--- src/rtl/imem_arbiter.sv ---
// rtl/imem_arbiter.sv - boot sequencing and fetch/load arbitration for the single-ported instruction memory
module imem_arbiter #(
    parameter int MEM_WORDS = 65536,
    parameter int ADDR_W    = 16,
    parameter int MAX_WAIT  = 4
) (
    input  logic              clk,
    input  logic              reset,
    input  logic              fetchReq,
    input  logic [31:0]       fetchAddr,
    output logic              fetchGrant,
    output logic              fetchValid,
    output logic [31:0]       fetchData,
    output logic              fetchErr,
    input  logic              loadReq,
    input  logic [31:0]       loadAddr,
    input  logic [31:0]       loadData,
    output logic              loadGrant,
    output logic              loadErr,
    input  logic              loadDone,
    output logic              bootDone,
    output logic [ADDR_W-1:0] memAddr,
    output logic              memEn,
    output logic              memWe,
    output logic [31:0]       memWData,
    input  logic [31:0]       memRData
);

    typedef enum logic {BOOT, RUN} state_t;

    state_t     state, stateNext;
    logic [3:0] waitCnt;
    logic       rdPending;
    logic       fetchOk, loadOk, fetchBad, loadBad;

    function automatic logic isBad(input logic [31:0] addr);
        return (addr[1:0] != 2'b00) || ({2'b00, addr[31:2]} >= 32'(MEM_WORDS));
    endfunction

    assign fetchBad = isBad(fetchAddr);
    assign loadBad  = isBad(loadAddr);
    assign fetchOk  = fetchReq && !fetchBad;
    assign loadOk   = loadReq && !loadBad;

    always_ff @(posedge clk or posedge reset) begin
        if (reset) begin
            state <= BOOT;
        end else begin
            state <= stateNext;
        end
    end

    always_comb begin
        stateNext = state;
        if (state == BOOT && loadDone) begin
            stateNext = RUN;
        end
    end

    // Fetch has priority in RUN unless the loader has already lost MAX_WAIT times in a row.
    always_comb begin
        fetchGrant = 1'b0;
        loadGrant  = 1'b0;
        bootDone   = 1'b0;
        case (state)
            BOOT: begin
                loadGrant = loadOk;
            end
            RUN: begin
                bootDone = 1'b1;
                if (loadOk && (!fetchOk || waitCnt == 4'(MAX_WAIT))) begin
                    loadGrant = 1'b1;
                end else begin
                    fetchGrant = fetchOk;
                end
            end
            default: begin
                fetchGrant = 1'b0;
            end
        endcase
    end

    always_comb begin
        memEn    = fetchGrant || loadGrant;
        memWe    = loadGrant;
        memAddr  = '0;
        memWData = '0;
        if (loadGrant) begin
            memAddr  = loadAddr[ADDR_W+1:2];
            memWData = loadData;
        end else if (fetchGrant) begin
            memAddr  = fetchAddr[ADDR_W+1:2];
        end
    end

    always_ff @(posedge clk or posedge reset) begin
        if (reset) begin
            waitCnt   <= '0;
            rdPending <= 1'b0;
            fetchErr  <= 1'b0;
            loadErr   <= 1'b0;
        end else begin
            rdPending <= fetchGrant;
            fetchErr  <= (state == RUN) && fetchReq && fetchBad;
            loadErr   <= loadReq && loadBad;
            if (loadGrant) begin
                waitCnt <= '0;
            end else if (state == RUN && loadOk) begin
                waitCnt <= waitCnt + 4'd1;
            end
        end
    end

    assign fetchValid = rdPending;
    assign fetchData  = rdPending ? memRData : 32'd0;

endmodule

--- config.mk ---
export PLATFORM = ihp-sg13g2
export DESIGN_NAME = imem_arbiter
export DESIGN_NICKNAME = d
export VERILOG_FILES = /design/src/rtl/imem_arbiter.sv
export SDC_FILE = /design/constraint.sdc
export NUM_CORES = 1
export LEC_CHECK = 0
export BUFFER_PORTS_ARGS = -buffer_cell sg13g2_buf_1
export CAP_MARGIN = 20
export CORE_MARGIN = 25
export CORE_UTILIZATION = 27
export CTS_CLUSTER_DIAMETER = 30
export CTS_CLUSTER_SIZE = 7
export DETAILED_ROUTE_END_ITERATION = 8
export PLACE_DENSITY = 0.87
export SYNTH_ARGS = -nofsm -noshare
export SYNTH_HDL_FRONTEND = slang
export SYNTH_SLANG_ARGS = --single-unit
--- constraint.sdc ---
create_clock -name clk -period 1.4 [get_ports clk]
set_input_delay 0.28 -clock clk [delete_from_list [all_inputs] [get_ports clk]]
set_output_delay 0.28 -clock clk [all_outputs]
set_load 0.01 [all_outputs]
# Word-level counts from Yosys, hierarchy flattened
# Cells that the tools add are included.
# totals
regBits	8
mem_bits_ro	0
latch_bits	0
ram_bits	0
memories	0
elab_cells	39
# classes
n_addsub	1
reduce_logical	18
n_eq_ne	1
mul	0
bitwise_logic	1
div	0
muxes	11
shift	0
magnitude_cmp	2
# ops
op	count
two-way mux 32 bit	2
greater-or-equal comparator 30 x 17 -> 1 bit (second input constant)	2
two-way mux 16 bit	2
logical AND 1 bit	8
two-way mux 4 bit	2
nonzero test 2 bit	3
adder 4 x 1 -> 4 bit (second input constant)	1
equality test 4 x 3 -> 1 bit (second input constant)	1
logical OR 1 bit	4
two-way mux 1 bit	4
zero test 1 bit	3
one-hot mux 1 bit (2 select lines)	1
inverter 1 bit	1

# Depth between registers and ports, before layout
# Gate-level depths: netlist of run 1.
# depth
depth_word	11
ltp_mapped	8
mapped_depth_nobuf	5

# Worst setup path after synthesis of run 1
# No wires, ideal clock.
# synth_timing
kind	input to output
from	input fetchAddr[23]
to	output memWData[22]
t_arrival_ps	1180
path_slack_ps	-60
path_stages	8
required_ps	1120
n_path_buf	3
path_cell_list	nor4_1 and4_1 nand4_1 buf_4 and2_1 buf_4 buf_8 and2_1
# synth_between
elab_chain_len	10
# synth_rtl
element	line	text
start, declared	10	input logic [31:0] fetchAddr,
greater-or-equal comparator 30 x 17 -> 1 bit	37	return (addr[1:0] != 2'b00) || ({2'b00, addr[31:2]} >= 32'(MEM_WORDS));
logical OR 1 bit	37	
zero test 1 bit	42	assign fetchOk = fetchReq && !fetchBad;
logical AND 1 bit	42	
zero test 1 bit	71	if (loadOk && (!fetchOk || waitCnt == 4'(MAX_WAIT))) begin
logical OR 1 bit	71	
logical AND 1 bit	71	
two-way mux 1 bit	71	
one-hot mux 1 bit (2 select lines)	65	case (state)
named net loadGrant	18	output logic loadGrant,
two-way mux 32 bit	88	if (loadGrant) begin
end, declared	25	output logic [31:0] memWData,
# The timed path passes the listed nets, and every way through them passes these cells.

# Worst setup path in the final report of run 1
# layout_timing
from	input fetchAddr[25]
to	output memWData[21]
# layout_between
elab_chain_len	10
# layout_rtl
element	line
greater-or-equal comparator 30 x 17 -> 1 bit	37
logical OR 1 bit	37
zero test 1 bit	42
logical AND 1 bit	42
zero test 1 bit	71
logical OR 1 bit	71
logical AND 1 bit	71
two-way mux 1 bit	71
one-hot mux 1 bit (2 select lines)	65
two-way mux 32 bit	88
# No other way between the ends.

==> results of run 1 <==
logic make-up (layout without fill, tap and decap cells):
group	Yosys count	count (layout)
AO/OA/AOI/OAI	24	24
buffers and inverters	18	270
flip-flops	8	8
AND/OR/NAND/NOR	110	110
cell usage in the layout, fill, tap and decap left out:
master,netlist,layout
or4_1,1,1
a21o_1,19,19
buf_8,4,18
a21oi_2,1,1
buf_16,0,4
and3_1,16,16
or2_1,2,2
and2_1,67,66
o21ai_1,4,4
dfrbpq_1,8,8
and4_1,1,1
buf_1,5,182
nor2_1,2,2
nand2_1,5,4
nor4_1,10,4
nor2_2,1,1
buf_2,2,56
nor4_2,1,7
inv_1,4,4
nand2b_2,1,1
nand4_1,2,2
nand2_2,0,1
and2_2,0,1
nand3b_1,1,1
buf_4,3,6
worst max path at each step:
stage | start | to | slack, ns | depth (start not counted)
final | fetchAddr[25] | memWData[21] | -0.26 | 10
after global routing | loadAddr[22] | memAddr[3] | -0.31 | 10
after CTS | fetchAddr[20] | memWData[30] | -0.22 | 10
after detailed placement | fetchAddr[21] | memWData[23] | -0.27 | 10
after global placement | fetchAddr[30] | memWData[0] | -0.21 | 10
after floorplan | fetchAddr[20] | memWData[10] | -0.02 | 8
per-stage QoR:
| step | total power, mW | cell area [sq um] | setup TNS (ns) | utilization (%) |
|---|---|---|---|---|
| after floorplan | 0.313 | 2070 | -0.526 | - |
| after global placement | 0.397 | 3760 | -8.82 | 52.9 |
| after detailed placement | 0.401 | 3760 | -11.38 | 52.9 |
| after CTS | 0.527 | 4100 | -9.46 | 57.8 |
| after global routing | 0.569 | 4400 | -13.65 | 61.9 |
| final | 0.546 | 4400 | -11.47 | 61.9 |
synth_stat cells (all sizes together):
| cell type | number | area (sq um) |
|---|---|---|
| and3 | 16 | 203 |
| nand2 | 5 | 36.3 |
| o21ai | 4 | 36.3 |
| nor4 | 11 | 131 |
| a21o | 19 | 241 |
| inv | 4 | 21.8 |
| dfrbpq | 8 | 392 |
| nand2b | 1 | 14.5 |
| a21oi | 1 | 14.5 |
| nor2 | 3 | 25.4 |
| or4 | 1 | 14.5 |
| nand4 | 2 | 21.8 |
| and2 | 67 | 608 |
| buf | 14 | 192 |
| nand3b | 1 | 12.7 |
| and4 | 1 | 14.5 |
| or2 | 2 | 18.1 |
power by group:
group          total, mW  internal [mW]  switching [mW]
sequential         0.302          0.301        0.000607
combinational      0.118         0.0744          0.0435
clock              0.126         0.0782          0.0474
layout make-up:
| cell class | count | area, sq um | area share [%] |
|---|---|---|---|
| Sequential cell | 8 | 392 | 8.91 |
| Multi-Input combinational cell | 134 | 1460 | 33.3 |
| Inverter | 4 | 21.8 | 0.495 |
| Timing Repair Buffer | 263 | 2480 | 56.4 |
| Clock buffer | 3 | 43.5 | 0.990 |
state kept, by name, indices dropped and copies added, names as in the netlist:
name / cells
waitCnt: 4
fetchErr: 1
fetchValid: 1
loadErr: 1
state: 1
layer usage:
layer	track usage, %	routed length [microns]	up-vias
Metal3	12.6	5470	67
Metal1	-	-	1050
Metal4	0	293	0
Metal2	22.4	7340	883
Metal5	0	0	-
repair_timing:
action | 4_1_cts | 5_1_grt
resized for setup | 68 | 26
pin swaps | 18 | 21
setup buffers | 6 | 6
endpoints found under the setup margin | 51 | 52
==> metrics.md, run 1 <==
| Metric | Value |
|---|---|
| Rows | 22 |
| Vias in the first global route | 2000 |
| Wire per inst | 31.8 microns |
| Dpl hpwl | 11200 microns |
| CP peak stage delay | 0.21 ns |
| Mapped Nets | 293 |
| R2R setup slack | 0.26 ns |
| H-tree levels | 1 |
| WL final | 13100 microns |
| Drt initial violations | 159 |
| RePlAce Congestion | 0.621 |
| CTS tree | built |
| Io pins | 221 |
| Starting density of the core | 28.1% |
| Yosys reg bits | 8 |
| CP top delay family | simple AND/OR/NAND/NOR gates |
| Core box area | 7110 sq um |
| Violated checks | negative setup slack |
| Startpoint types | primary input |
| Largest net degree at the start of global routing | 9 |
| Hold Slack | 0.286 ns |
| Fmax | 603 MHz |
| Worst slew pin tran | 0.229 ns |
| # Taps | 0 |
| Critical R2R Launch | waitCnt[2] |
| Worst-Skew Late Latency | 0.16 ns |
| Worst Skew | 0.000930 ns |
| Leakage power | 206 nW |
| Pre-CTS setup slack | -0.271 ns |
| Mux share of post-synthesis cell area | 0% |
| Tmin final | 1.66 ns |
| Via density | 4.85 |
| CTS buffer count | 3 |
| CP cell instances | buf_1 -> nor4_2 -> and4_1 -> nand4_1 -> buf_4 -> and2_2 -> buf_8 -> buf_16 -> and2_1 -> buf_2 |
| DRC Markers | 0 |
| # diodes | 0 |
| Fin worst setup slack | -0.257 ns |
| CP required | 1.12 ns |
| Final setup vio count | 53 |
| Max VDD drop | 0.788 mV |
| XOR/XNOR Fraction of Synth Area | 0% |
| Clock transition at path regs | 0.03 ns |
| Placed cells | 398 |
| Unique masters post-synth | 22 |
| Routed Antenna Nets | 0 |
| Hold_buf cts | 0 |
| Syn avg cell area | 12.5 sq um |
| Root Buffer | buf_4 |
| Max FO, Critical Path | 8 |
| Clk sinks | 8 |
| Hold-critical path depth | 2 |
| Gr usage total | 8.48% |
| Unrepaired setup endpoints after global routing | true |
| Final non-filler cell total | 412 |
| Die Y | 136 microns |
| Slew margin rel. | 90.9% |
| Via count | 2000 |
| Max-fanout violation count | 0 |
| CP arrival | 1.38 ns |
| Final worst-path cycle share | 118% |
| Die width | 136 microns |
| Die area | 18500 sq um |
| CP Capture Type | primary output |
| GRT Residual Overflow | 0 |
| Fin nets | 547 |
| Worst path slowest cell | and4_1 |
| Layout Area Growth over Synthesis | 120% |
| Max Slew Vio Count | 0 |
| Share of layout cells above drive strength 1 | 23.3% |
| Mapped Area | 2000 sq um |
| Max Cap Violations | 0 |
| Run status | finished with violations |
| CTS Buffer Depth | 2 |
| Power Density | 124 nW/um^2 |
| First-pass GRT wire length | 16400 microns |
| Fillers | 401 |
| Antenna violations before repair | 0 |
| Buf+Inv Stages, Crit Path | 5 |
| TritonRoute pass-1 iters | 4 |
| Port bufs | 220 |
| Post-synthesis sequential area ratio | 19.6% |
| Hold Fails Final Rpt | 0 |
| Yosys Warn Count | 1 |
| Largest family of logic cells by synthesized area | simple AND/OR/NAND/NOR gates |
| Compound-cell area share of the yosys netlist | 14.6% |
| Hold WC Path Type | in2reg |
| Post-Synthesis Cells | 160 |
| Hold Startpoint | loadReq |
| Simple-Gate Fraction of Synth Area | 55.0% |
| Hold path endpoint | loadErr |
| R2R cell count | 9 |
| Critical path type | in2out |
| Worst R2R End | waitCnt[2] |
(Power assumes the default switching activity.)
==> inputs of run 2 (changes only) <==
CORE_MARGIN = 24   (was 25)
==> metrics.md, run 2 (synthesis results as in run 1) <==
| Metric | Value |
|---|---|
| Run status | finished with violations |
| Violated checks | negative setup slack |
| First-pass GRT wire length | 16000 microns (-2.8%) |
| Most common cell after layout, fill and taps aside | buf_1 |
| Final worst-path cycle share | 115% (-3.7 points) |
| Wire per inst | 30.1 microns (-5.4%) |
| Fmax | 623 MHz (+3.2%) |
| Startpoint types | primary input |
| Post-route cell area | 4240 sq um (-3.5%) |
| Fin worst setup slack | -0.206 ns (+0.0512 ns) |
| Die Y | 134 microns (-1.5%) |
| Pre-CTS setup slack | -0.269 ns (+0.00258 ns) |
| CTS tree | built |
| H-tree levels | 1 (unchanged) |
| Commonest cells after routing, fill and taps aside | buf_1, and2_1, buf_2 |
| Hold Fails Final Rpt | 0 (unchanged) |
| Final non-filler cell total | 402 (-2.4%) |
| CP Capture Type | primary output |
| Core box area | 7150 sq um (+0.56%) |
| Power Density | 129 nW/um^2 (+4.0%) |
| Drt initial violations | 149 (-6.3%) |
| Rows | 22 (unchanged) |
| GRT Residual Overflow | 0 (unchanged) |
| CP arrival | 1.33 ns (-0.05 ns) |
| Final setup vio count | 51 (-3.8%) |
| Number of flip-flops in the largest register | 4 (unchanged) |
| Vias in the first global route | 1924 (-3.8%) |
| Hold WC Path Type | in2reg |
| Starting density of the core | 28.0% (-0.16 points) |
| RePlAce Congestion | 0.644 (+3.7%) |
| Gr usage total | 8.44% (-0.037 points) |
| Leakage power | 214 nW (+3.7%) |
| Routed wl Metal3 | 4980 microns (-9.0%) |
| Io pins | 221 (unchanged) |
| Layout Area Growth over Synthesis | 112% |
| Tot Pwr | 0.547 mW (+0.32%) |
| Fin nets | 537 (-1.8%) |
| Routed Antenna Nets | 0 (unchanged) |
| Die area | 18000 sq um (-2.9%) |
| Footprint of the multi-input gates | 1470 sq um (+0.50%) |
| Metal2 Wirelength | 6770 microns (-7.8%) |
| Max VDD drop | 2.37 mV (+200%) |
| Via count | 1904 (-4.8%) |
| DRC Markers | 0 (unchanged) |
| Dpl hpwl | 10900 microns (-2.9%) |
| Die width | 134 microns (-1.5%) |
| WL final | 12100 microns (-7.7%) |
| Slew margin rel. | 91.5% (+0.62 points) |
| Critical path type | in2out |
| CTS Buffer Depth | 2 (unchanged) |
| Placed cells | 392 (-1.5%) |
| Final Util | 59.4% (-2.5 points) |
| Worst-Skew Late Latency | 0.16 ns (about the same) |
| Max-fanout violation count | 0 (unchanged) |
| Clk sinks | 8 (unchanged) |
| TritonRoute pass-1 iters | 4 (unchanged) |
| Worst Skew | 0.00133 ns (+0.000401 ns) |
| Register Area | 392 sq um (unchanged) |
| # Taps | 0 (unchanged) |
| Most flops, register | waitCnt |
| Max FO, Critical Path | 8 (unchanged) |
| Root Buffer | buf_4 |
| Max Slew Vio Count | 0 (unchanged) |
| Antenna violations before repair | 0 (unchanged) |
| CP required | 1.12 ns (about the same) |
| Unrepaired setup endpoints after global routing | true |
| Port bufs | 220 (unchanged) |
| Tmin final | 1.61 ns (-0.0512 ns) |
| Fillers | 413 (+3.0%) |
| # diodes | 0 (unchanged) |
| Clock transition at path regs | 0.03 ns (about the same) |
| WL Metal4 | 344 microns (+17%) |
| Worst slew pin tran | 0.213 ns (-0.0156 ns) |
| Via density | 4.74 (-2.4%) |
| Max Cap Violations | 0 (unchanged) |
| Largest net degree at the start of global routing | 9 (unchanged) |
| CTS buffer count | 3 (unchanged) |
| Share of layout cells above drive strength 1 | 18.4% (-4.9 points) |
| Area after DPL | 3670 sq um (-2.5%) |
[run 2: area by class of cell]
class / count / share of cell area [%]
multi-input combinational: 134 / 34.6
sequential: 8 / 9.24
clock buffer: 3 / 1.03
timing repair buffer: 253 / 54.6
inverter: 4 / 0.513
[run 2: per-layer routing]
metal | part of all wire (%) | track usage, % | up-vias
Metal5 | 0 | 0 | -
Metal4 | 2.8 | 0.208 | 0
Metal3 | 41 | 12.2 | 38
Metal2 | 56 | 22.6 | 835
Metal1 | - | - | 1031
[run 2: worst paths after layout]
path | start | endpoint | slack (ns) | depth (start not counted)
max in group asynchronous | reset | waitCnt[3] | 0.89 | 2
setup / recovery | fetchAddr[18] | memWData[11] | -0.21 | 9
hold / removal | loadReq | loadErr | 0.29 | 2
hold reg to reg | waitCnt[3] | waitCnt[3] | 0.33 | 1
min in group asynchronous | reset | waitCnt[0] | 0.49 | 2
setup reg to reg | waitCnt[1] | waitCnt[2] | 0.39 | 5
[run 2: worst max-delay path: stages]
cell and delay, ns:
buf_1 0.06, nor4_2 0.13, and4_1 0.18, nand4_1 0.15, and2_2 0.19, buf_8 0.10, buf_16 0.07, and2_1 0.07
buf_2 0.09
[run 2: per-stage QoR]
step / hold slack, ns / setup TNS [ns]
finish: 0.286 / -8.60
global route: 0.293 / -13.29
CTS: 0.279 / -8.31
detailed placement: 0.319 / -11.27
global placement: 0.316 / -9.89
floorplan: 0.301 / -0.526
[run 2: timing repair]
item	in CTS	in global routing
resized for setup	50	32
hold buffers	0	0
setup buffers	4	4
endpoints found under the hold margin	0	0
endpoints found under the setup margin	52	52
pin swaps	24	25
[run 2: where the power goes]
part           switching, mW  internal (mW)
Combinational         0.0411         0.0814
Sequential          0.000510          0.302
Clock                 0.0446         0.0781
